$ cat src/rtl/guess_sweep_ctrl_if.sv
// Handshake and result bundle between guess_sweep_ctrl and its environment.
// master = the sweep controller, slave = stimulus/transmitter/observer side.
interface guess_sweep_ctrl_if #(
    parameter int CNT_W = 16
);
    logic             START;
    logic [7:0]       DATA_IN;
    logic             TX_ACK;
    logic             TX_REQ;
    logic [7:0]       TX_BYTE;
    logic             BUSY;
    logic             DONE;
    logic             FOUND;
    logic [7:0]       BEST_BYTE;
    logic [CNT_W+1:0] BEST_CYC;
    logic [7:0]       TO_CNT;

    modport master (
        input  START, DATA_IN, TX_ACK,
        output TX_REQ, TX_BYTE, BUSY, DONE, FOUND, BEST_BYTE, BEST_CYC, TO_CNT
    );

    modport slave (
        output START, DATA_IN, TX_ACK,
        input  TX_REQ, TX_BYTE, BUSY, DONE, FOUND, BEST_BYTE, BEST_CYC, TO_CNT
    );
endinterface

$ cat src/rtl/guess_sweep_ctrl.sv
// Sweeps candidate bytes through a transmitter and keeps the guess with the longest NO latency.
// Optional macro GUESS_AVG4_EN: each guess is framed 4 times and the latencies are summed.
//
// state      | meaning
// S_IDLE     | waiting for START, results held
// S_ISSUE    | one-cycle frame request for the current guess
// S_WAIT_ACK | waiting for the transmitter to finish the frame
// S_MEASURE  | counting reply latency, watching for YES/NO/timeout
// S_RECORD   | compare metric against best, advance guess
// S_FINISH   | one-cycle DONE pulse
module guess_sweep_ctrl #(
    parameter logic [7:0]  FIRST_GUESS = 8'h06,
    parameter logic [7:0]  LAST_GUESS  = 8'hFF,
    parameter int          CNT_W       = 16,
    parameter int unsigned TIMEOUT_CYC = 16'hFFFF
) (
    input logic                CLK_50,
    input logic                RST_N,
    guess_sweep_ctrl_if.master bus
);
    localparam int               MW       = CNT_W + 2;
    localparam logic [7:0]       BYTE_YES = 8'h03;
    localparam logic [7:0]       BYTE_NO  = 8'h04;
    localparam logic [CNT_W-1:0] TO_LIM   = CNT_W'(TIMEOUT_CYC);
`ifdef GUESS_AVG4_EN
    localparam logic [1:0]       LAST_REP = 2'd3;
`else
    localparam logic [1:0]       LAST_REP = 2'd0;
`endif

    typedef enum logic [2:0] {
        S_IDLE, S_ISSUE, S_WAIT_ACK, S_MEASURE, S_RECORD, S_FINISH
    } state_t;

    state_t           state, state_next;
    logic [7:0]       guess;
    logic [CNT_W-1:0] cnt, cnt_inc;
    logic [MW-1:0]    sum, sum_next;
    logic [1:0]       rep;
    logic             skip;
    logic             found;
    logic [7:0]       best_byte;
    logic [MW-1:0]    best_cyc;
    logic [7:0]       to_cnt;
    logic             is_yes, is_no, is_to;

    always_ff @(posedge CLK_50 or negedge RST_N) begin
        if (!RST_N) state <= S_IDLE;
        else        state <= state_next;
    end

    always_comb begin
        cnt_inc    = (&cnt) ? cnt : cnt + 1'b1;
        is_yes     = (bus.DATA_IN == BYTE_YES);
        is_no      = (bus.DATA_IN == BYTE_NO);
        // a reply arriving on the timeout cycle itself still wins
        is_to      = !is_yes && !is_no && (cnt_inc == TO_LIM);
        sum_next   = sum + MW'(cnt_inc);
        state_next = state;
        case (state)
            S_IDLE:     if (bus.START) state_next = S_ISSUE;
            S_ISSUE:    state_next = S_WAIT_ACK;
            S_WAIT_ACK: if (bus.TX_ACK) state_next = S_MEASURE;
            S_MEASURE: begin
                if (is_yes)     state_next = S_FINISH;
                else if (is_to) state_next = S_RECORD;
                else if (is_no) state_next = (rep == LAST_REP) ? S_RECORD : S_ISSUE;
            end
            S_RECORD:   state_next = (guess == LAST_GUESS) ? S_FINISH : S_ISSUE;
            S_FINISH:   state_next = S_IDLE;
            default:    state_next = S_IDLE;
        endcase
    end

    always_ff @(posedge CLK_50 or negedge RST_N) begin
        if (!RST_N) begin
            guess     <= FIRST_GUESS;
            cnt       <= '0;
            sum       <= '0;
            rep       <= '0;
            skip      <= 1'b0;
            found     <= 1'b0;
            best_byte <= '0;
            best_cyc  <= '0;
            to_cnt    <= '0;
        end else begin
            case (state)
                S_IDLE: begin
                    if (bus.START) begin
                        guess     <= FIRST_GUESS;
                        sum       <= '0;
                        rep       <= '0;
                        skip      <= 1'b0;
                        found     <= 1'b0;
                        best_byte <= '0;
                        best_cyc  <= '0;
                        to_cnt    <= '0;
                    end
                end
                S_WAIT_ACK: if (bus.TX_ACK) cnt <= '0;
                S_MEASURE: begin
                    cnt <= cnt_inc;
                    if (is_yes) begin
                        best_byte <= guess;
                        best_cyc  <= MW'(cnt_inc);
                        found     <= 1'b1;
                    end else if (is_no) begin
                        sum <= sum_next;
                        rep <= rep + 2'd1;
                    end else if (is_to) begin
                        skip <= 1'b1;
                        if (to_cnt != 8'hFF) to_cnt <= to_cnt + 8'd1;
                    end
                end
                S_RECORD: begin
                    // strict compare so ties keep the earlier guess
                    if (!skip && (sum > best_cyc)) begin
                        best_byte <= guess;
                        best_cyc  <= sum;
                    end
                    if (guess != LAST_GUESS) guess <= guess + 8'd1;
                    sum  <= '0;
                    rep  <= '0;
                    skip <= 1'b0;
                end
                default: ;
            endcase
        end
    end

    assign bus.TX_REQ    = (state == S_ISSUE);
    assign bus.TX_BYTE   = guess;
    assign bus.BUSY      = (state != S_IDLE);
    assign bus.DONE      = (state == S_FINISH);
    assign bus.FOUND     = found;
    assign bus.BEST_BYTE = best_byte;
    assign bus.BEST_CYC  = best_cyc;
    assign bus.TO_CNT    = to_cnt;
endmodule

$ cat src/flat_wrapper.sv
// flat-port wrapper written by rule: the top's interface ports become plain ports
module guess_sweep_ctrl_flat 
#(
    parameter logic [7:0]  FIRST_GUESS = 8'h06,
    parameter logic [7:0]  LAST_GUESS  = 8'hFF,
    parameter int          CNT_W       = 16,
    parameter int unsigned TIMEOUT_CYC = 16'hFFFF
)
  (CLK_50, RST_N, bus_START, bus_DATA_IN, bus_TX_ACK, bus_TX_REQ, bus_TX_BYTE, bus_BUSY, bus_DONE, bus_FOUND, bus_BEST_BYTE, bus_BEST_CYC, bus_TO_CNT);
  guess_sweep_ctrl_if #(.CNT_W(CNT_W)) bus_i ();
  input logic CLK_50;
  input logic RST_N;
  input wire logic [$bits(bus_i.START)-1:0] bus_START;
  input wire logic [$bits(bus_i.DATA_IN)-1:0] bus_DATA_IN;
  input wire logic [$bits(bus_i.TX_ACK)-1:0] bus_TX_ACK;
  output wire logic [$bits(bus_i.TX_REQ)-1:0] bus_TX_REQ;
  output wire logic [$bits(bus_i.TX_BYTE)-1:0] bus_TX_BYTE;
  output wire logic [$bits(bus_i.BUSY)-1:0] bus_BUSY;
  output wire logic [$bits(bus_i.DONE)-1:0] bus_DONE;
  output wire logic [$bits(bus_i.FOUND)-1:0] bus_FOUND;
  output wire logic [$bits(bus_i.BEST_BYTE)-1:0] bus_BEST_BYTE;
  output wire logic [$bits(bus_i.BEST_CYC)-1:0] bus_BEST_CYC;
  output wire logic [$bits(bus_i.TO_CNT)-1:0] bus_TO_CNT;
  assign bus_i.START = bus_START;
  assign bus_i.DATA_IN = bus_DATA_IN;
  assign bus_i.TX_ACK = bus_TX_ACK;
  assign bus_TX_REQ = bus_i.TX_REQ;
  assign bus_TX_BYTE = bus_i.TX_BYTE;
  assign bus_BUSY = bus_i.BUSY;
  assign bus_DONE = bus_i.DONE;
  assign bus_FOUND = bus_i.FOUND;
  assign bus_BEST_BYTE = bus_i.BEST_BYTE;
  assign bus_BEST_CYC = bus_i.BEST_CYC;
  assign bus_TO_CNT = bus_i.TO_CNT;
  guess_sweep_ctrl #(.FIRST_GUESS(FIRST_GUESS), .LAST_GUESS(LAST_GUESS), .CNT_W(CNT_W), .TIMEOUT_CYC(TIMEOUT_CYC)) u_core (.CLK_50(CLK_50), .RST_N(RST_N), .bus(bus_i));
endmodule
$ cat config.mk
export PLATFORM = ihp-sg13g2
export DESIGN_NAME = guess_sweep_ctrl_flat
export DESIGN_NICKNAME = d
export VERILOG_FILES = /design/src/rtl/guess_sweep_ctrl_if.sv /design/src/rtl/guess_sweep_ctrl.sv /design/src/flat_wrapper.sv
export SDC_FILE = /design/constraint.sdc
export NUM_CORES = 1
export LEC_CHECK = 0
export ABC_AREA = 1
export BUFFER_PORTS_ARGS = -buffer_cell sg13g2_buf_2
export CORE_MARGIN = 22
export CORE_UTILIZATION = 50
export DETAILED_ROUTE_END_ITERATION = 7
export MAX_ROUTING_LAYER = Metal4
export PLACE_DENSITY = 0.83
export SLEW_MARGIN = 20
export SYNTH_ARGS = -nofsm -noshare
export SYNTH_HDL_FRONTEND = slang
export SYNTH_SLANG_ARGS = --single-unit
export TNS_END_PERCENT = 5
$ cat constraint.sdc
create_clock -name CLK_50 -period 4.3 [get_ports CLK_50]
set_clock_uncertainty 0.1 [all_clocks]
set_input_delay 1.075 -clock CLK_50 [delete_from_list [all_inputs] [get_ports CLK_50]]
set_output_delay 1.075 -clock CLK_50 [all_outputs]
set_load 0.02 [all_outputs]
$ cat ihp-sg13g2_excerpts/config.mk
# Excerpt of ihp-sg13g2/config.mk
# The design's config.mk overrides what is set with ?=.
export DONT_USE_CELLS += \
sg13g2_lgcp_1 \
sg13g2_sighold \
sg13g2_slgcp_1 \
sg13g2_dfrbp_2
export MIN_ROUTING_LAYER    ?= Metal2
export MAX_ROUTING_LAYER    ?= Metal5
$ cat ihp-sg13g2_excerpts/tech.lef
# Excerpt of ihp-sg13g2/lef/sg13g2_tech.lef
LAYER Metal2
  TYPE ROUTING ;
  DIRECTION VERTICAL ;
  PITCH 0.48 ;
  WIDTH 0.20 ;
END Metal2
LAYER Metal3
  TYPE ROUTING ;
  DIRECTION HORIZONTAL ;
  PITCH 0.42 ;
  WIDTH 0.20 ;
END Metal3
LAYER Metal4
  TYPE ROUTING ;
  DIRECTION VERTICAL ;
  PITCH 0.48 ;
  WIDTH 0.20 ;
END Metal4
LAYER Metal5
  TYPE ROUTING ;
  DIRECTION HORIZONTAL ;
  PITCH 0.42 ;
  WIDTH 0.20 ;
END Metal5
# Excerpt of ihp-sg13g2/lef/sg13g2_stdcell.lef
SITE CoreSite
  CLASS CORE ;
  SIZE 0.48 BY 3.78 ;
END CoreSite
$ cat ihp-sg13g2_excerpts/setRC.tcl
# Excerpt of ihp-sg13g2/setRC.tcl
# Resistance in kohm and capacitance in pF, per um of wire. Final timing uses extracted values instead.
set_layer_rc -layer Metal2 -resistance 2.53519E-03 -capacitance 1.69121E-04
set_layer_rc -layer Metal3 -resistance 1.54329E-03 -capacitance 1.82832E-04
set_layer_rc -layer Metal4 -resistance 6.31424E-04 -capacitance 1.66454E-04
set_layer_rc -layer Metal5 -resistance 6.84051E-04 -capacitance 8.57431E-05
set_wire_rc -signal -resistance 2.07259E-03 -capacitance 1.73072E-04
set_wire_rc -clock -resistance 2.48603E-03 -capacitance 1.44812E-04
$ cat ihp-sg13g2_excerpts/cells.lib
/* Excerpt of the cell library that the flow read, with its values unchanged. It holds, for a
   selection of cell families, the type with the most total area after synthesis (run 1). Some cells
   of the worst setup path after layout (run 1) are included. Some of that path's arcs have their
   delay table, with only the index points near the path's slews and loads. Further tables are
   examples, with their first few index points only. Other cells, attributes and tables are omitted.
   */
/* ihp-sg13g2/lib/sg13g2_stdcell_typ_1p20V_25C.lib */
library (sg13g2_stdcell_typ_1p20V_25C) {
  delay_model : table_lookup;
  capacitive_load_unit (1,pf);
  leakage_power_unit : "1pW";
  time_unit : "1ns";
  voltage_unit : "1V";
  nom_temperature : 25;
  nom_voltage : 1.2;
  operating_conditions (sg13g2_stdcell_typ_1p20V_25C) {
    process : 1;
    temperature : 25;
    voltage : 1.2;
  }
  lu_table_template (TIMING_DELAY_7x7ds1) {
    variable_1 : input_net_transition;
    variable_2 : total_output_net_capacitance;
  }
  power_lut_template (passive_POWER_7x1ds1) {
    variable_1 : input_transition_time;
  }
  cell (sg13g2_a21oi_1) {
    area : 9.072;
    pin (Y) {
      direction : "output";
      function : "!((A1*A2)+B1)";
      timing () {
        related_pin : "A1";
        timing_sense : negative_unate;
        timing_type : combinational;
        cell_rise (TIMING_DELAY_7x7ds1) {
          index_1 ("0.0966, 0.174");
          index_2 ("0.001, 0.0234");
          values ( \
            "0.0726478, 0.211162", \
            "0.0867366, 0.238452" \
          );
        }
      }
    }
    pin (A1) {
      direction : "input";
      capacitance : 0.00301392;
    }
    pin (A2) {
      direction : "input";
      capacitance : 0.00304949;
    }
    pin (B1) {
      direction : "input";
      capacitance : 0.00287829;
    }
  }
  cell (sg13g2_a21oi_2) {
    area : 14.5152;
    pin (Y) {
      direction : "output";
      function : "!((A1*A2)+B1)";
      timing () {
        related_pin : "A1";
        timing_sense : negative_unate;
        timing_type : combinational;
        cell_rise (TIMING_DELAY_7x7ds1) {
          index_1 ("0.0186, 0.0966");
          index_2 ("0.001, 0.0468, 0.078");
          values ( \
            "0.0426892, 0.17852, 0.269002", \
            "0.0672979, 0.210893, 0.301835" \
          );
        }
      }
    }
    pin (A1) {
      direction : "input";
      capacitance : 0.00581304;
    }
    pin (A2) {
      direction : "input";
      capacitance : 0.00608028;
    }
    pin (B1) {
      direction : "input";
      capacitance : 0.00564011;
    }
  }
  cell (sg13g2_buf_1) {
    area : 7.2576;
    pin (X) {
      direction : "output";
      function : "A";
      timing () {
        related_pin : "A";
        timing_sense : positive_unate;
        timing_type : combinational;
        cell_fall (TIMING_DELAY_7x7ds1) {
          index_1 ("0.0186, 0.0966, 0.174");
          index_2 ("0.039, 0.0648");
          values ( \
            "0.142774, 0.200168", \
            "0.177085, 0.234525", \
            "0.198522, 0.256115" \
          );
        }
      }
    }
    pin (A) {
      direction : "input";
      capacitance : 0.00226339;
    }
  }
  cell (sg13g2_dfrbpq_1) {
    area : 48.9888;
    cell_leakage_power : 510.516;
    pin (Q) {
      direction : "output";
      function : "IQ";
      timing () {
        related_pin : "CLK";
        timing_sense : non_unate;
        timing_type : rising_edge;
        cell_rise (TIMING_DELAY_7x7ds1) {
          index_1 ("0.0186, 0.0966, 0.174");
          index_2 ("0.0234, 0.039");
          values ( \
            "0.221556, 0.264872", \
            "0.259702, 0.303134", \
            "0.28525, 0.328671" \
          );
        }
      }
    }
    pin (CLK) {
      direction : "input";
      capacitance : 0.00276968;
      internal_power () {
        rise_power (passive_POWER_7x1ds1) {
          index_1 ("0.0186, 0.0966");
          values ( \
            "0.0110468, 0.0106605" \
          );
        }
      }
    }
    pin (D) {
      direction : "input";
      capacitance : 0.00141962;
    }
    pin (RESET_B) {
      direction : "input";
      capacitance : 0.00508666;
    }
    ff (IQ,IQN) {
      clear : "RESET_B'";
      clocked_on : "CLK";
      next_state : "D";
    }
  }
  cell (sg13g2_inv_1) {
    area : 5.4432;
    cell_leakage_power : 63.0032;
    pin (Y) {
      direction : "output";
      function : "!(A)";
    }
    pin (A) {
      direction : "input";
      capacitance : 0.00286745;
    }
  }
  cell (sg13g2_nand3_1) {
    area : 9.072;
    pin (Y) {
      direction : "output";
      function : "!(A*B*C)";
      timing () {
        related_pin : "A";
        timing_sense : negative_unate;
        timing_type : combinational;
        cell_fall (TIMING_DELAY_7x7ds1) {
          index_1 ("0.0186, 0.0966, 0.174, 0.3294");
          index_2 ("0.001, 0.0234, 0.039");
          values ( \
            "0.0439296, 0.180243, 0.273306", \
            "0.0694206, 0.217081, 0.310674", \
            "0.0856332, 0.252329, 0.347774", \
            "0.108146, 0.311207, 0.416124" \
          );
        }
      }
    }
    pin (A) {
      direction : "input";
      capacitance : 0.00287977;
    }
    pin (B) {
      direction : "input";
      capacitance : 0.00300949;
    }
    pin (C) {
      direction : "input";
      capacitance : 0.00297917;
    }
  }
  cell (sg13g2_nor3_2) {
    area : 16.3296;
    pin (Y) {
      direction : "output";
      function : "!(A+B+C)";
      timing () {
        related_pin : "C";
        timing_sense : negative_unate;
        timing_type : combinational;
        cell_rise (TIMING_DELAY_7x7ds1) {
          index_1 ("0.0186, 0.0966, 0.174, 0.3294");
          index_2 ("0.001, 0.0468, 0.078");
          values ( \
            "0.0462979, 0.253526, 0.390759", \
            "0.0695274, 0.282839, 0.420789", \
            "0.0837911, 0.313448, 0.451341", \
            "0.103388, 0.372808, 0.514885" \
          );
        }
      }
    }
    pin (A) {
      direction : "input";
      capacitance : 0.00575969;
    }
    pin (B) {
      direction : "input";
      capacitance : 0.0057518;
    }
    pin (C) {
      direction : "input";
      capacitance : 0.00557185;
    }
  }
  cell (sg13g2_o21ai_1) {
    area : 9.072;
    cell_leakage_power : 126.64;
    pin (Y) {
      direction : "output";
      function : "!((A1+A2)*B1)";
    }
    pin (A1) {
      direction : "input";
      capacitance : 0.00337155;
    }
    pin (A2) {
      direction : "input";
      capacitance : 0.0033406;
    }
    pin (B1) {
      direction : "input";
      capacitance : 0.00320963;
    }
  }
}
== Word level (Yosys, flattened, before mapping) ==
Cells that the tools add are included.
Word-level totals
  register bits after elaboration: 83
  input port bits: 12
Cells by class
  equality and inequality tests: 22
  mux-type cells: 41
  reductions and logical operators: 22
  $lt $le $gt $ge: 1
  add/sub/neg operators: 5
Operators by type and width (number)
  18-bit case mux with 3 select lines: 2
  18-bit two-way mux: 5
  8-bit two-way mux: 9
  16-bit two-way mux: 2
  16-bit case mux with 2 select lines: 1
  8-bit case mux with 2 select lines: 2
  8-bit case mux with 3 select lines: 1
  3-bit two-way mux: 7
  18-bit by 16-bit adder with 18-bit output: 1
  18-bit greater-than comparator: 1
  16-bit by 1-bit adder with 16-bit output, second input constant: 1
  8-bit by 1-bit adder with 8-bit output, second input constant: 2
  16-bit == test, second input constant: 1
  8-bit inequality test, second input constant: 2
  16-bit AND reduction: 1
  3-bit case mux with 5 select lines: 1
  2-bit by 1-bit inequality test with 1-bit output, second input constant: 6
  3-bit AND reduction: 3
  8-bit by 2-bit == test with 1-bit output, second input constant: 1
  8-bit by 3-bit == test with 1-bit output, second input constant: 1
  8-bit == test, second input constant: 1
  2-bit inequality test, second input constant: 4
  4-bit AND reduction: 2
  3-bit by 2-bit == test with 1-bit output, second input constant: 2
  other kinds (18): 32

== Logic depth before layout (Yosys ltp) ==
Gate-level depths: netlist (run 1).
  depth in word-level cells: 8
  gate-level depth with buffers: 30
  mapped depth without buffers: 29

== Worst setup path after synthesis (run 1) ==
Ideal clock, no wire load.
  path kind: register -> register
  start point: reg u_core.cnt[0]
  end point: reg u_core.sum[17]
  data arrival time: 2647 ps
  stages on the path, launching flop included: 31
  setup slack: 1433 ps
  path buffers: 1
  setup time: 119 ps
  cells stage by stage: dfrbpq_1 > nand2_2 > nor3_2 > nand4_1 > nor3_2 > nand4_1 > nor3_2 > nand3_1 > buf_4 > a21oi_2 > a21oi_2 > nand2_2 > nand3_1 > nand2_2 > nand2_2 > nand2_2 > nand3_1 > nand2_2 > nand3_1 > nand2_2 > nand3_1 > nand2_2 > nand2_2 > nand2_2 > nand2_2 > nand2_2 > nand2_2 > nor2_2 > nand2_2 > nand2_2 > nor2b_2
Between the ends
  longest elaborated chain between the ends: 6
Ends and longest elaborated chain
  start: declaration: RTL line guess_sweep_ctrl.sv:37  | logic [CNT_W-1:0] cnt, cnt_inc;
  start signal: assignment: RTL line guess_sweep_ctrl.sv:102  | cnt <= cnt_inc;
  16-bit by 1-bit adder with 16-bit output / 16-bit AND reduction (equally long branches): RTL line guess_sweep_ctrl.sv:53  | cnt_inc = (&cnt) ? cnt : cnt + 1'b1;
  16-bit two-way mux (*): RTL line guess_sweep_ctrl.sv:53
  18-bit by 16-bit adder with 18-bit output (*): RTL line guess_sweep_ctrl.sv:58  | sum_next = sum + MW'(cnt_inc);
  18-bit two-way mux (*): RTL line guess_sweep_ctrl.sv:107  | end else if (is_no) begin
  18-bit two-way mux (*): RTL line guess_sweep_ctrl.sv:103  | if (is_yes) begin
  18-bit case mux with 3 select lines (*): RTL line guess_sweep_ctrl.sv:87  | case (state)
  end signal: assignment: RTL line guess_sweep_ctrl.sv:108  | sum <= sum_next;
  end: declaration: RTL line guess_sweep_ctrl.sv:38  | logic [MW-1:0] sum, sum_next;
Mark *: on every way between the ends. The rest lies on a longest branch, timed or not. The select of a mux whose other input is x is not followed.
A chain may end at the register's enable or synchronous reset.

== Worst setup path in the final report (run 1) ==
Ends and elaborated chain as after synthesis.

== The excerpt's cells in the synthesized netlist (run 1) ==
Cells by type
  dfrbpq_1: number 83, area of all instances 4066.1 µm²
  o21ai_1: number 93, area of all instances 843.7 µm²
  inv_1: number 121, area of all instances 658.6 µm²
  a21oi_1: number 45, area of all instances 408.2 µm²
  nand3_1: number 37, area of all instances 335.7 µm²
  buf_1: number 17, area of all instances 123.4 µm²
  nor3_2: number 3, area of all instances 49.0 µm²
  a21oi_2: number 3, area of all instances 43.5 µm²
  other types (22): number 281, area of all instances 2509.0 µm²
  all cells: number 683, area of all instances 9037.2 µm²

== Cell delays on the worst setup path of the routed design (run 1) ==
Loads are pin plus wire capacitance. Wire resistance can move a delay away from a plain table lookup.
Launch
  path kind: register -> register
  launch clock arrival: 0.3354 ns
Arcs
  dfrbpq_1: pins CLK -> Q, edges rise -> rise, input wire delay 0.0000 ns, input transition 0.0350 ns, fanout 4, load capacitance 0.0251 pF, cell delay 0.2341 ns, arrival at the output 0.5695 ns
  nand2_2: pins A -> Y, edges rise -> fall, input wire delay 0.0003 ns, input transition 0.1077 ns, fanout 3, load capacitance 0.0168 pF, cell delay 0.0934 ns, arrival at the output 0.6632 ns
  nor3_2: pins C -> Y, edges fall -> rise, input wire delay 0.0001 ns, input transition 0.0730 ns, fanout 4, load capacitance 0.0214 pF, cell delay 0.1567 ns, arrival at the output 0.8199 ns
  nand4_1: pins A -> Y, edges rise -> fall, input wire delay 0.0003 ns, input transition 0.1674 ns, fanout 4, load capacitance 0.0215 pF, cell delay 0.2831 ns, arrival at the output 1.1033 ns
  nor3_2: pins C -> Y, edges fall -> rise, input wire delay 0.0003 ns, input transition 0.2733 ns, fanout 4, load capacitance 0.0180 pF, cell delay 0.1908 ns, arrival at the output 1.2944 ns
  nand4_1: pins A -> Y, edges rise -> fall, input wire delay 0.0002 ns, input transition 0.1731 ns, fanout 4, load capacitance 0.0209 pF, cell delay 0.2801 ns, arrival at the output 1.5746 ns
  nor3_2: pins C -> Y, edges fall -> rise, input wire delay 0.0002 ns, input transition 0.2680 ns, fanout 3, load capacitance 0.0102 pF, cell delay 0.1469 ns, arrival at the output 1.7217 ns
  nand3_1: pins A -> Y, edges rise -> fall, input wire delay 0.0000 ns, input transition 0.1300 ns, fanout 2, load capacitance 0.0055 pF, cell delay 0.1075 ns, arrival at the output 1.8292 ns
  buf_1: pins A -> X, edges fall -> fall, input wire delay 0.0000 ns, input transition 0.0842 ns, fanout 8, load capacitance 0.0413 pF, cell delay 0.1763 ns, arrival at the output 2.0055 ns
  a21oi_1: pins A1 -> Y, edges fall -> rise, input wire delay 0.0008 ns, input transition 0.1328 ns, fanout 2, load capacitance 0.0145 pF, cell delay 0.1664 ns, arrival at the output 2.1727 ns
  a21oi_2: pins B1 -> Y, edges rise -> fall, input wire delay 0.0000 ns, input transition 0.1466 ns, fanout 2, load capacitance 0.0121 pF, cell delay 0.0694 ns, arrival at the output 2.2422 ns
  nand2_2: pins A -> Y, edges fall -> rise, input wire delay 0.0002 ns, input transition 0.0664 ns, fanout 2, load capacitance 0.0090 pF, cell delay 0.0460 ns, arrival at the output 2.2883 ns
  (+5 left out)
  nand2_2: pins A -> Y, edges fall -> rise, input wire delay 0.0002 ns, input transition 0.1298 ns, fanout 2, load capacitance 0.0076 pF, cell delay 0.0573 ns, arrival at the output 2.7496 ns
  nand3_1: pins A -> Y, edges rise -> fall, input wire delay 0.0000 ns, input transition 0.0450 ns, fanout 2, load capacitance 0.0149 pF, cell delay 0.1395 ns, arrival at the output 2.8892 ns
  nand2_2: pins A -> Y, edges fall -> rise, input wire delay 0.0002 ns, input transition 0.1449 ns, fanout 3, load capacitance 0.0118 pF, cell delay 0.0695 ns, arrival at the output 2.9589 ns
  nand3_1: pins A -> Y, edges rise -> fall, input wire delay 0.0001 ns, input transition 0.0545 ns, fanout 1, load capacitance 0.0069 pF, cell delay 0.0930 ns, arrival at the output 3.0521 ns
  nand2_2: pins A -> Y, edges fall -> rise, input wire delay 0.0001 ns, input transition 0.0838 ns, fanout 3, load capacitance 0.0155 pF, cell delay 0.0633 ns, arrival at the output 3.1155 ns
  nand2_2: pins A -> Y, edges rise -> fall, input wire delay 0.0002 ns, input transition 0.0515 ns, fanout 1, load capacitance 0.0081 pF, cell delay 0.0535 ns, arrival at the output 3.1691 ns
  nand2_2: pins A -> Y, edges fall -> rise, input wire delay 0.0001 ns, input transition 0.0408 ns, fanout 2, load capacitance 0.0147 pF, cell delay 0.0474 ns, arrival at the output 3.2167 ns
  nand2_2: pins A -> Y, edges rise -> fall, input wire delay 0.0002 ns, input transition 0.0490 ns, fanout 3, load capacitance 0.0157 pF, cell delay 0.0707 ns, arrival at the output 3.2876 ns
  a21oi_2: pins A1 -> Y, edges fall -> rise, input wire delay 0.0001 ns, input transition 0.0691 ns, fanout 2, load capacitance 0.0112 pF, cell delay 0.0900 ns, arrival at the output 3.3777 ns
  nand4_1: pins A -> Y, edges rise -> fall, input wire delay 0.0001 ns, input transition 0.0774 ns, fanout 1, load capacitance 0.0090 pF, cell delay 0.1430 ns, arrival at the output 3.5209 ns
  nand2_1: pins A -> Y, edges fall -> rise, input wire delay 0.0002 ns, input transition 0.1390 ns, fanout 1, load capacitance 0.0074 pF, cell delay 0.0774 ns, arrival at the output 3.5985 ns
  nor2b_2: pins A -> Y, edges rise -> fall, input wire delay 0.0001 ns, input transition 0.0734 ns, fanout 1, load capacitance 0.0026 pF, cell delay 0.0362 ns, arrival at the output 3.6347 ns
End of the path
  data arrival time: 3.6347 ns
  data required time: 4.4267 ns
  setup slack: 0.7920 ns

==> summary.log, run 1 <==
qor: clock_network.buffer_cell_driving_the_clock_tree_root buf_4
qor: worst_setup_path.critical_path.endpoint_type register
qor: clock_network.clk-insertion-delay-late 0.34 ns
qor: run_status.violated_checks max-fanout violations
qor: die.floorplan.initialDensity 0.510
qor: worst_setup_path.critical_path.max_fanout 8
qor: sta.timing.slew.headroom 0.831
qor: run_status.status finished, violations left
qor: run.cap_violations 0
qor: synthesis.yosysWarningCount 1
qor: sta.unrepaired_setup_endpoints_after_global_routing no
qor: worst_setup_path.critPathSlowestCell nand4_1
qor: synthesis.unique_masters_post_synth 30
qor: die.die-height 178 µm
qor: layout.insertedDiodeCount 0
qor: sta.fin_crit_sh 0.816
qor: power_and_ir_drop.swShare 0.294
qor: power_and_ir_drop.p_clk_frac 0.211
qor: die.ioPinCount 58
qor: synthesis.syn-instance-count 683
qor: die.core.rowCount 35
qor: clock_network.post_cts.resized_instances 0
qor: clock_network.clk_pin_slew 0.04 ns
qor: routing.num_vias 4876
qor: clock_network.numCtsBuffers 17
qor: routing.drt_pre_antenna_iters 4
qor: layout.leading_cell_types_in_the_layout_fill_and_taps_excluded inv_1 (134), o21ai_1 (93), nand2_1 (89)
qor: synthesis.netlist_area 0.00904 mm²
qor: die.design.die.area 0.0318 mm²
qor: clock_network.h_tree_depth 4
qor: sta.final-setup-viol-count 0
qor: sta.setup-tns-final 0 ns
qor: worst_setup_path.worst_r2r_endpoint u_core.sum[17]
qor: routing.post_drt_wl_per_cell 24.0 µm
qor: hold_path.whs_endpoint u_core.bus.BEST_BYTE[0]
qor: clock_network.postCtsSetupBuffers 0
qor: power_and_ir_drop.pwr-share-seq 0.525
qor: grt.grt_pass1_wl 30.4 mm
qor: place.dp_hpwl 15.0 mm
qor: worst_setup_path.worstPathArrival 3.63 ns
qor: sta.timing_worst_slew_pin_value 0.423 ns
qor: die.design.core.area 0.0177 mm²
qor: layout.final_cells 783
qor: synthesis.synth_top_flop_cell dfrbpq_1
qor: layout.synth_to_final_area_change 11.7%
qor: worst_setup_path.timing.critical_path.slowest_cell_delay 0.28 ns
qor: hold_path.timing.hold.worst.class reg2reg
qor: sta.clock.fmax 285 MHz
qor: worst_setup_path.regToRegStartpoint u_core.cnt[0]
qor: routing.postRouteWirelength 18.8 mm
qor: worst_setup_path.worst_setup_path_start_kind register
qor: die.tapcell.inserted 0
qor: worst_setup_path.setup.worst_path.class reg2reg
qor: place.globalplace.congestion 0.661
qor: power_and_ir_drop.intPower 0.00169 W
qor: power_and_ir_drop.switching_power 0.000705 W
qor: power_and_ir_drop.p_comb_frac 0.264
qor: worst_setup_path.cp_data_required_time 4.43 ns
qor: power_and_ir_drop.power-per-cell-area 237 mW/mm²
qor: power_and_ir_drop.ir_drop 5950 µV
qor: routing.dr.first_iter.drc_count 247
qor: clock_network.cts_num_sinks 83
qor: routing.antenna_left 0
qor: clock_network.cts_tree built
qor: grt.grt_pass1_vias 4945
qor: grt.grt_max_degree 17
qor: layout.post_route_cells_drive_above_1_share 0.140
qor: clock_network.cts.path.max_buffers 2
qor: routing.drcViolationCount 0
qor: sta.finalHoldViolCount 0
qor: grt.grt-ovfl-total 0
qor: worst_setup_path.crit_path_frequent_cell nand2_2
qor: routing.post_drt_via_cell_ratio 6.23
qor: clock_network.hold_buffers 0
qor: power_and_ir_drop.power.static_leakage 527 nW
qor: worst_setup_path.worst-r2r-setup-slack 0.79 ns
qor: worst_setup_path.worstRegToRegCells 28
qor: synthesis.synth.avg_cell_area 13.2 µm²
qor: sta.slew_violations 0
qor: grt.initial_antenna_violation_count 0
qor: hold_path.whs_path_depth 2
qor: place.io_buffers 57
qor: sta.min_period 3.51 ns
qor: layout.nets 784
qor: synthesis.syn-num-nets 695
qor: synthesis.ys_ff_latch 83
qor: hold_path.origin_of_the_worst_min_delay_path u_core.bus.BEST_BYTE[0]
qor: sta.drv_fanout 1
qor: layout.mostFrequentLayoutCell inv_1
qor: grt.track_usage 0.115
qor: place.dp.cells 753
qor: die.die_width 178 µm
qor: synthesis.synth-seq-area-share 0.450
[critical path: cells and delay by family, from the launching register on]
family,cells,cell delay (ns)
flip-flops,1,0.23
AND/OR/NAND/NOR,24,2.56
buffers and inverters,1,0.18
AO/OA/AOI/OAI,3,0.33
[per-stage QoR]
step / area, µm² / hold WS, ns / worst slack, ns / total power [W] / utilization
global placement: 9630 / 0.189 / 1.10 / 0.00187 / 0.544
floorplan: 9040 / 0.177 / 1.43 / 0.00168 / -
finish: 10100 / 0.199 / 0.792 / 0.00240 / 0.570
global route: 10100 / 0.225 / 0.419 / 0.00251 / 0.570
detailed placement: 9630 / 0.189 / 0.898 / 0.00190 / 0.544
CTS: 10100 / 0.200 / 0.855 / 0.00240 / 0.570
[power by group through the flow]
stage	combinational [W]	clock (W)	sequential [W]
final	0.000633	0.000505	0.00126
after global routing	0.000703	0.000546	0.00127
after CTS	0.000633	0.000513	0.00126
after detailed placement	0.000627	0	0.00127
after global placement	0.000601	0	0.00127
after floorplan	0.000377	0	0.00130
[Yosys cell counts (4+ instances only)]
master      n  area [µm²]
inv_1     121         659
o21ai_1    93         844
nand2_1    89         646
dfrbpq_1   83        4070
nor2_1     67         486
a21oi_1    45         408
nand3_1    37         336
nand2_2    26         283
buf_1      17         123
nor2b_1    14         127
nand3b_1   13         165
nand4_1    10         109
xnor2_1    10         145
a22oi_1     9        97.6
nor3_1      9        81.6
nand2b_1    8        72.6
and2_1      6        54.4
a221oi_1    4        58.1
nor4_1      4        43.5
[per-layer routing]
| layer | GRT usage | wire length [µm] | vias up |
|---|---|---|---|
| Metal5 | - | 0 | - |
| Metal2 | 0.208 | 9570 | 2233 |
| Metal4 | 0.00174 | 946 | 0 |
| Metal1 | - | - | 2464 |
| Metal3 | 0.131 | 8310 | 179 |
[registers in the layout, indices dropped and copies added (netlist names)]
name,cells
u_core.rep,2
u_core.state,3
u_core.bus.BEST_BYTE,8
u_core.sum,18
u_core.skip,1
u_core.bus.FOUND,1
u_core.bus.TX_BYTE,8
u_core.bus.TO_CNT,8
u_core.cnt,16
u_core.bus.BEST_CYC,18
[area by class of cell]
type | instances | area (µm²)
Timing Repair Buffer | 90 | 757
Multi-Input combinational cell | 458 | 4140
Inverter | 122 | 666
Clock inverter | 13 | 70.8
Fill cell | 975 | 7620
Sequential cell | 83 | 4070
Clock buffer | 17 | 392
[cells by family after synthesis]
group                     Yosys count  share of synthesized area
DFF                                83                      0.450
and+or+nand+nor                   292                      0.279
AOI/OAI and AO/OA                 156                      0.163
buffers and inverters             142                     0.0916
xor gates and xnor gates           10                     0.0161
[how the worst max path moves through the flow]
stage	from	end	slack, ns	depth (start not counted)
floorplan	u_core.cnt[0]	u_core.sum[17]	1.43	30
global placement	u_core.cnt[0]	u_core.sum[17]	1.10	30
detailed placement	u_core.cnt[0]	u_core.sum[17]	0.90	30
CTS	u_core.cnt[0]	u_core.sum[17]	0.85	30
global route	u_core.cnt[0]	u_core.sum[17]	0.42	28
finish	u_core.cnt[0]	u_core.sum[17]	0.79	28
No activity file was read; power rests on OpenSTA's default activity.
==> run 2: changes to the inputs <==
--- a/config.mk
+++ b/config.mk
@@ -5,13 +5,13 @@
 export SDC_FILE = /design/constraint.sdc
 export NUM_CORES = 1
 export LEC_CHECK = 0
-export ABC_AREA = 1
+export ABC_AREA = 0
 export BUFFER_PORTS_ARGS = -buffer_cell sg13g2_buf_2
 export CORE_MARGIN = 22
 export CORE_UTILIZATION = 50
 export DETAILED_ROUTE_END_ITERATION = 7
 export MAX_ROUTING_LAYER = Metal4
-export PLACE_DENSITY = 0.83
+export PLACE_DENSITY = 0.84
 export SLEW_MARGIN = 20
 export SYNTH_ARGS = -nofsm -noshare
 export SYNTH_HDL_FRONTEND = slang
==> constraint.sdc (replaced) <==
create_clock -name CLK_50 -period 3 [get_ports CLK_50]
set_clock_uncertainty 0.1 [all_clocks]
set_input_delay 0.75 -clock CLK_50 [delete_from_list [all_inputs] [get_ports CLK_50]]
set_output_delay 0.75 -clock CLK_50 [all_outputs]
set_load 0.02 [all_outputs]
==> run 2 against run 1 <==
Against the previous run:
- the run still ends with max-fanout violations unresolved
- non-clock buffer count is 28 higher
- register-to-register slack worse by 0.57 ns
- worst hold slack better by 0.0096 ns
- cell count is 15% higher
- critical endpoint is now u_core.sum[16]
- critical path type unchanged
- highest routed layer unchanged
- maximum frequency rose by 26%
- critical path depth fell by 16
- global-route usage up 0.59 points
- cell area increased by 20%
- utilization increased by 0.25 points
- largest power group unchanged
==> summary.log, run 2 <==
qor: run_status.status finished, violations left
qor: run_status.violated_checks max-fanout violations
qor: sta.drv_fanout 1 [unchanged]
qor: sta.slew_violations 0 [unchanged]
qor: sta.timing.final.ws_setup 0.219 ns [-0.573 ns]
qor: sta.setup-tns-final 0 ns [unchanged]
qor: clock_network.clk-insertion-delay-late 0.30 ns [-0.04 ns]
qor: sta.timing.slew.headroom 0.818 [-0.0134]
qor: die.tapcell.inserted 0 [unchanged]
qor: synthesis.synth_comb_area_leader simple AND/OR/NAND/NOR gates
qor: worst_setup_path.critPathSlowestCell a221oi_1
qor: synthesis.ys_top_cells_by_area dfrbpq_1 (37%), o21ai_1 (9.3%), nand2_1 (6.1%), a22oi_1 (4.6%), a21oi_1 (3.8%)
qor: routing.antenna_left 0 [unchanged]
qor: grt.grt_pass1_wl 37.3 mm [+22%]
qor: worst_setup_path.critical_path.endpoint_type register
qor: synthesis.fraction_of_the_mapped_netlist_area_in_compound_gates 0.230 [+0.0670]
qor: synthesis.synth.avg_cell_area 13.3 µm² [+0.51%]
qor: layout.leading_cell_types_in_the_layout_fill_and_taps_excluded o21ai_1 (112), nand2_1 (92), dfrbpq_1 (83)
qor: clock_network.cts_num_sinks 83 [unchanged]
qor: layout.nets 902 [+15%]
qor: synthesis.synth-seq-area-share 0.371 [-0.0788]
qor: worst_setup_path.critical_path.top_delay_family compound AO/OA/AOI/OAI gates
qor: grt.grt_max_degree 17 [unchanged]
qor: place.preCtsSetupSlack 0.332 ns [-0.566 ns]
qor: synthesis.yosys.area_share.simple 0.276 [-0.00270]
qor: run.cap_violations 0 [unchanged]
qor: power_and_ir_drop.swShare 0.281 [-0.0129]
qor: power_and_ir_drop.ir_drop 6080 µV [+2.2%]
qor: worst_setup_path.crit_path_frequent_cell o21ai_1
qor: worst_setup_path.worst-r2r-setup-slack 0.22 ns [-0.57 ns]
qor: place.globalplace.congestion 0.647 [-2.2%]
qor: hold_path.origin_of_the_worst_min_delay_path u_core.sum[17]
qor: power_and_ir_drop.power.static_leakage 628 nW [+19%]
qor: die.design.core.area 0.0212 mm² [+20%]
qor: clock_network.clk_pin_slew 0.03 ns [about the same]
qor: place.dp.cells 871 [+16%]
qor: synthesis.post_synth_mux_area_share 0.0116 [+0.0116]
qor: worst_setup_path.cp.buffers_inverters 0 [-1]
qor: synthesis.ys_ff_latch 83 [unchanged]
qor: power_and_ir_drop.pwr-share-seq 0.462 [-0.063]
qor: layout.mostFrequentLayoutCell o21ai_1
qor: grt.initial_antenna_violation_count 0 [unchanged]
qor: synthesis.syn-num-nets 836 [+20%]
qor: sta.timing_worst_slew_pin_value 0.457 ns [+0.0335 ns]
qor: power_and_ir_drop.intPower 0.00289 W [+71%]
qor: synthesis.yosys.cell_count.top_type o21ai_1
qor: place.dp_hpwl 18.4 mm [+23%]
qor: routing.drcViolationCount 0 [unchanged]
qor: sta.fin_crit_sh 0.927 [+0.111]
qor: grt.grt-ovfl-total 0 [unchanged]
qor: die.core.rowCount 38 [+8.6%]
qor: worst_setup_path.critical_path.max_fanout 8 [unchanged]
qor: die.ioPinCount 58 [unchanged]
qor: grt.track_usage 0.121 [+0.00594]
qor: die.die_width 192 µm [+7.6%]
qor: layout.post_route_cells_drive_above_1_share 0.102 [-0.0384]
qor: layout.final_cells 901 [+15%]
qor: synthesis.yosysWarningCount 1 [unchanged]
qor: routing.drt_pre_antenna_iters 5 [+1]
qor: worst_setup_path.setup.worst_path.class reg2reg
qor: clock_network.post_cts.resized_instances 0 [unchanged]
qor: worst_setup_path.regToRegStartpoint u_core.cnt[10]
qor: routing.post_drt_via_cell_ratio 6.78 [+8.8%]
qor: clock_network.numCtsBuffers 17 [unchanged]
qor: place.io_buffers 57 [unchanged]
qor: worst_setup_path.path_cells nand4_1, nor2_2, a21o_2, nor2_2, o21ai_1, o21ai_1, a221oi_1, nor4_1, nor4_2, a22oi_1, o21ai_1, a22oi_1
qor: sta.finalHoldViolCount 0 [unchanged]
qor: clock_network.hold_buffers 0 [unchanged]
qor: routing.postRouteWirelength 23.7 mm [+26%]
qor: synthesis.yosysTopAreaCell dfrbpq_1
qor: synthesis.synth_top_flop_cell dfrbpq_1
qor: grt.grt_pass1_vias 5865 [+19%]
qor: layout.core_utilization_of_the_finished_layout 0.572 [+0.00249]
qor: sta.min_period 2.78 ns [-0.727 ns]
qor: worst_setup_path.worst_setup_path_start_kind register
qor: worst_setup_path.timing.critical_path.slowest_cell_delay 0.41 ns [+0.13 ns]
qor: layout.multiInputGateArea 0.00597 mm² [+44%]
qor: layout.sequential_cell_area 0.00407 mm² [unchanged]
qor: sta.clock.fmax 360 MHz [+26%]
qor: hold_path.timing.hold.worst.class reg2reg
qor: layout.num-fill-cells 1187 [+22%]
qor: layout.insertedDiodeCount 0 [unchanged]
qor: clock_network.cts.path.max_buffers 2 [unchanged]
qor: routing.post_drt_wl_per_cell 26.3 µm [+9.4%]
qor: power_and_ir_drop.p_clk_frac 0.296 [+0.085]
qor: sta.unrepaired_setup_endpoints_after_global_routing no
qor: routing.num_vias 6107 [+25%]
qor: synthesis.netlist_area 0.0110 mm² [+21%]
qor: synthesis.netlist_top_cells_count o21ai_1 (112), nand2_1 (92), dfrbpq_1 (83), inv_1 (61), buf_1 (57)
qor: power_and_ir_drop.p_comb_frac 0.242 [-0.022]
qor: die.floorplan.initialDensity 0.516 [+0.00598]
qor: clock_network.h_tree_depth 4 [unchanged]
qor: die.design.die.area 0.0369 mm² [+16%]
qor: synthesis.synth_top_cell_area_share 0.371 [-0.0788]
qor: synthesis.unique_masters_post_synth 35 [+17%]
qor: worst_setup_path.worstPathArrival 2.86 ns [-0.77 ns]
qor: power_and_ir_drop.switching_power 0.00113 W [+60%]
qor: die.die-height 192 µm [+7.6%]
qor: synthesis.yosys.area_share.xor_xnor 0.0265 [+0.0104]
qor: worst_setup_path.crit_start u_core.cnt[10]
qor: sta.final-setup-viol-count 0 [unchanged]
qor: synthesis.syn-instance-count 824 [+21%]
qor: power_and_ir_drop.power-per-cell-area 331 mW/mm² [+39%]
qor: clock_network.postCtsSetupBuffers 0 [unchanged]
qor: worst_setup_path.cp_data_required_time 3.08 ns [-1.35 ns]
qor: routing.dr.first_iter.drc_count 390 [+58%]
qor: layout.synth_to_final_area_change 10.9%
qor: clock_network.buffer_cell_driving_the_clock_tree_root buf_8
qor: clock_network.cts_tree built
## run 2: cell count changes in the layout (fill, tap and decap cells not counted), sizes merged, moves of 9 or more
cell and change:
a21o +25, a221oi +11, a22oi +37, and2 +23
buf +28, inv -61, nand2 -21, nand2b +9
nand3 -13, nor2 -11, nor3 +10, nor4 +11
o21ai +19
## run 2: routing by layer
metal   wire, µm  vias to the layer above  GRT usage
Metal1         -                     3057          -
Metal5         0                        -          -
Metal3     10200                      264      0.132
Metal2     11900                     2786      0.223
Metal4      1560                        0    0.00441
## run 2: through the flow
stage | area, µm² | hold slack (ns) | total power (W)
floorplan | 11000 | 0.179 | 0.00250
finish | 12200 | 0.209 | 0.00402
global placement | 11300 | 0.203 | 0.00281
CTS | 12200 | 0.212 | 0.00403
detailed placement | 11300 | 0.196 | 0.00283
global route | 12200 | 0.233 | 0.00419
## run 2: logic make-up after synthesis
kind of cell           count (synthesis)
AO/OA/AOI/OAI                        248
XOR/XNOR                              20
AND/OR/NAND/NOR                      334
multiplexers                           7
buffers and inverters                132
flip-flops                            83
## run 2: worst register-to-register path, stage by stage (launching register included)
cell,delay [ns]
dfrbpq_1,0.25
nand4_1,0.34
nor2_2,0.21
a21o_2,0.19
nor2_2,0.06
o21ai_1,0.18
o21ai_1,0.12
a221oi_1,0.41
nor4_1,0.17
nor4_2,0.24
a22oi_1,0.15
o21ai_1,0.14
a22oi_1,0.09
## run 2: worst paths after layout
kind,to,cells after the start
min reg2reg,u_core.bus.BEST_CYC[17],2
min,u_core.bus.BEST_CYC[17],2
max,u_core.sum[16],12
max in group asynchronous,u_core.cnt[7],4
max reg2reg,u_core.sum[16],12
min in group asynchronous,u_core.bus.TX_BYTE[4],1
## run 2: final cells by class
class,count,area share
clock buffers,17,0.0617
clock inverters,13,0.00582
inverters,61,0.0273
multi-input cells,609,0.491
flip-flops and latches,83,0.335
repair buffers,118,0.0793
## run 2: power by group through the flow
stage | Sequential [W] | Combinational [W] | Clock [W]
floorplan | 0.00187 | 0.000628 | 0
detailed placement | 0.00187 | 0.000964 | 0
global placement | 0.00187 | 0.000947 | 0
CTS | 0.00186 | 0.000971 | 0.00121
finish | 0.00186 | 0.000973 | 0.00119
global route | 0.00187 | 0.00107 | 0.00125
==> run 3: changes to the inputs <==
--- a/config.mk
+++ b/config.mk
@@ -10,8 +10,10 @@
 export CORE_MARGIN = 22
 export CORE_UTILIZATION = 50
 export DETAILED_ROUTE_END_ITERATION = 7
+export GPL_TIMING_DRIVEN = 0
 export MAX_ROUTING_LAYER = Metal4
 export PLACE_DENSITY = 0.84
+export RECOVER_POWER = 50
 export SLEW_MARGIN = 20
 export SYNTH_ARGS = -nofsm -noshare
 export SYNTH_HDL_FRONTEND = slang
==> run 3 against run 2 <==
Against the previous run:
- the run still ends with max-fanout violations unresolved
- highest routed layer unchanged
- clock-buffer cell count unchanged
- register-to-register slack worse by 0.19 ns
- via count grew 5.3%
- largest cell class unchanged
- wire length up 9.8%
==> summary.log, run 3 (synthesis gave the netlist of run 2 again) <==
qor: worst_setup_path.timing.critical_path.slowest_cell_delay 0.22 ns [-0.19 ns]
qor: power_and_ir_drop.p_clk_frac 0.290 [-0.006]
qor: die.design.die.area 0.0369 mm² [unchanged]
qor: clock_network.clk-insertion-delay-late 0.30 ns [about the same]
qor: power_and_ir_drop.intPower 0.00292 W [+1.2%]
qor: power_and_ir_drop.swShare 0.290 [+0.00883]
qor: clock_network.cts_num_sinks 83 [unchanged]
qor: clock_network.numCtsBuffers 17 [unchanged]
qor: power_and_ir_drop.p_comb_frac 0.270 [+0.028]
qor: die.core.rowCount 38 [unchanged]
qor: clock_network.h_tree_depth 4 [unchanged]
qor: routing.drcViolationCount 0 [unchanged]
qor: clock_network.buffer_cell_driving_the_clock_tree_root buf_8
qor: die.floorplan.initialDensity 0.516 [unchanged]
qor: worst_setup_path.worst_setup_path_start_kind register
qor: routing.num_vias 6432 [+5.3%]
qor: clock_network.hold_buffers 0 [unchanged]
qor: layout.synth_to_final_area_change 15.4%
qor: routing.drt_pre_antenna_iters 4 [-1]
qor: place.globalplace.congestion 0.661 [+2.2%]
qor: routing.antenna_left 0 [unchanged]
qor: die.design.core.area 0.0212 mm² [unchanged]
qor: run.cap_violations 0 [unchanged]
qor: routing.postRouteWirelength 26.0 mm [+9.8%]
qor: worst_setup_path.critical_path.top_delay_family compound AO/OA/AOI/OAI gates
qor: die.die_width 192 µm [unchanged]
qor: power_and_ir_drop.pwr-share-seq 0.440 [-0.022]
qor: layout.mostFrequentLayoutCell buf_1
qor: grt.grt_max_degree 17 [unchanged]
qor: routing.metal3WireLength 11.6 mm [+14%]
qor: clock_network.cts.path.max_buffers 2 [unchanged]
qor: worst_setup_path.cp_data_required_time 3.07 ns [about the same]
qor: routing.top_layer Metal4
qor: grt.grt-ovfl-total 0 [unchanged]
qor: grt.initial_antenna_violation_count 0 [unchanged]
qor: grt.grt_pass1_vias 6136 [+4.6%]
qor: sta.final-setup-viol-count 0 [unchanged]
qor: worst_setup_path.crit_path_frequent_cell o21ai_1
qor: place.dp_hpwl 20.2 mm [+9.9%]
qor: layout.nets 966 [+7.1%]
qor: run_status.status finished, violations left
qor: power_and_ir_drop.power.static_leakage 601 nW [-4.2%]
qor: layout.leading_cell_types_in_the_layout_fill_and_taps_excluded buf_1 (147), o21ai_1 (112), nand2_1 (92)
qor: worst_setup_path.cp.buffers_inverters 6 [+6]
qor: worst_setup_path.critical_path.max_fanout 8 [unchanged]
qor: sta.fin_crit_sh 0.989 [+0.0619]
qor: power_and_ir_drop.report.power.total 0.00412 W [+2.4%]
qor: die.die-height 192 µm [unchanged]
qor: sta.drv_fanout 1 [unchanged]
qor: run_status.violated_checks max-fanout violations
qor: routing.post_drt_wl_per_cell 27.0 µm [+2.5%]
qor: power_and_ir_drop.ir_drop 12400 µV [+100%]
qor: layout.insertedDiodeCount 0 [unchanged]
qor: worst_setup_path.setup.worst_path.class reg2reg
qor: routing.wl_metal2 12.1 mm [+1.7%]
qor: sta.timing_worst_slew_pin_value 0.343 ns [-0.113 ns]
qor: grt.grt_pass1_wl 40.0 mm [+7.2%]
qor: power_and_ir_drop.power-per-cell-area 326 mW/mm² [-1.6%]
qor: power_and_ir_drop.switching_power 0.00119 W [+5.7%]
qor: die.tapcell.inserted 0 [unchanged]
qor: sta.fin_hold_ws 0.211 ns [+0.00233 ns]
qor: worst_setup_path.worstPathArrival 3.04 ns [+0.18 ns]
qor: sta.clock.fmax 337 MHz [-6.3%]
qor: clock_network.cts_tree built
qor: die.ioPinCount 58 [unchanged]
qor: routing.dr.first_iter.drc_count 416 [+6.7%]
qor: sta.timing.slew.headroom 0.863 [+0.0452]
qor: place.io_buffers 57 [unchanged]
qor: clock_network.clk_pin_slew 0.03 ns [about the same]
qor: routing.post_drt_via_cell_ratio 6.67 [-1.7%]
qor: grt.track_usage 0.132 [+0.0109]
qor: sta.finalHoldViolCount 0 [unchanged]
qor: hold_path.timing.hold.worst.class reg2reg
qor: worst_setup_path.critical_path.endpoint_type register
qor: worst_setup_path.critPathSlowestCell a221oi_1
qor: layout.post_route_cells_drive_above_1_share 0.0725 [-0.0296]
qor: sta.min_period 2.97 ns [+0.186 ns]
qor: sta.slew_violations 0 [unchanged]
qor: sta.unrepaired_setup_endpoints_after_global_routing yes
qor: worst_setup_path.path_cells buf_8, buf_1, nand4_1, buf_4, nor3_2, buf_8, buf_1, a21o_2, nor2_2, o21ai_1, o21ai_1, a221oi_1, buf_4, o21ai_1, a221oi_1, nor3_2, or3_1, a22oi_1
qor: routing.metal4_length 2.29 mm [+47%]
## run 3: cell count changes in the layout (fill, tap and decap cells not counted)
cell | previous run | this run
buf_4 | 0 | 4
nor4_1 | 10 | 9
inv_2 | 0 | 1
buf_2 | 59 | 28
buf_8 | 1 | 4
buf_1 | 59 | 147
nor4_2 | 5 | 6
inv_1 | 74 | 73
## run 3: layer usage
metal   global-route usage  up-vias
Metal5                   -        -
Metal4              0.0110        0
Metal3               0.151      341
Metal2               0.229     2890
Metal1                   -     3201
## run 3: path summary, 6_finish.rpt
kind	end	slack (ns)	startpoint	cells past startpoint
min in group asynchronous	u_core.sum[6]	0.87	RST_N	3
hold / removal	u_core.bus.TX_BYTE[1]	0.21	u_core.bus.TX_BYTE[1]	2
setup / recovery	u_core.sum[14]	0.03	u_core.cnt[3]	18
max in group asynchronous	u_core.bus.BEST_BYTE[2]	1.12	RST_N	6
hold reg to reg	u_core.bus.TX_BYTE[1]	0.21	u_core.bus.TX_BYTE[1]	2
setup reg to reg	u_core.sum[14]	0.03	u_core.cnt[3]	18
## run 3: metrics by stage
step | cell area, µm² | cells | worst slack (ns) | utilization | setup TNS, ns
floorplan | 11000 | 824 | 0.627 | - | 0
global placement | 11500 | 881 | 0.166 | 0.540 | 0
detailed placement | 11800 | 932 | -0.0754 | 0.558 | -0.523
CTS | 12700 | 962 | -0.00104 | 0.597 | -0.00104
global route | 12700 | 965 | -0.0810 | 0.596 | -0.144
finish | 12700 | 965 | 0.0335 | 0.596 | 0
## run 3: cell type report
cell class	count	area [µm²]
Multi-Input combinational cell	609	5980
Inverter	61	334
Fill cell	1170	8580
Buffer	71	590
Clock buffer	17	749
Sequential cell	83	4070
Timing Repair Buffer	111	860
Clock inverter	13	70.8
## run 3: repair_timing
item	CTS	global route
setup buffers	0	3
endpoints found under the hold margin	0	0
pin swaps	2	3
resized for setup	2	6
setup endpoints to repair	21	31
## run 3: power by group through the flow
| stage | clock network [W] | registers [W] | logic (W) |
|---|---|---|---|
| after floorplan | 0 | 0.00187 | 0.000628 |
| after global placement | 0 | 0.00183 | 0.00100 |
| after detailed placement | 0 | 0.00183 | 0.00109 |
| after CTS | 0.00120 | 0.00182 | 0.00110 |
| after global routing | 0.00125 | 0.00183 | 0.00121 |
| final | 0.00119 | 0.00181 | 0.00111 |
## run 3: worst register-to-register path: cells and delay by family (launching register included)
| family | cells | stage delay (ns) |
|---|---|---|
| AO/OA/AOI/OAI | 7 | 1.22 |
| buffers and inverters | 6 | 0.78 |
| flip-flops | 1 | 0.18 |
| AND/OR/NAND/NOR | 5 | 0.55 |
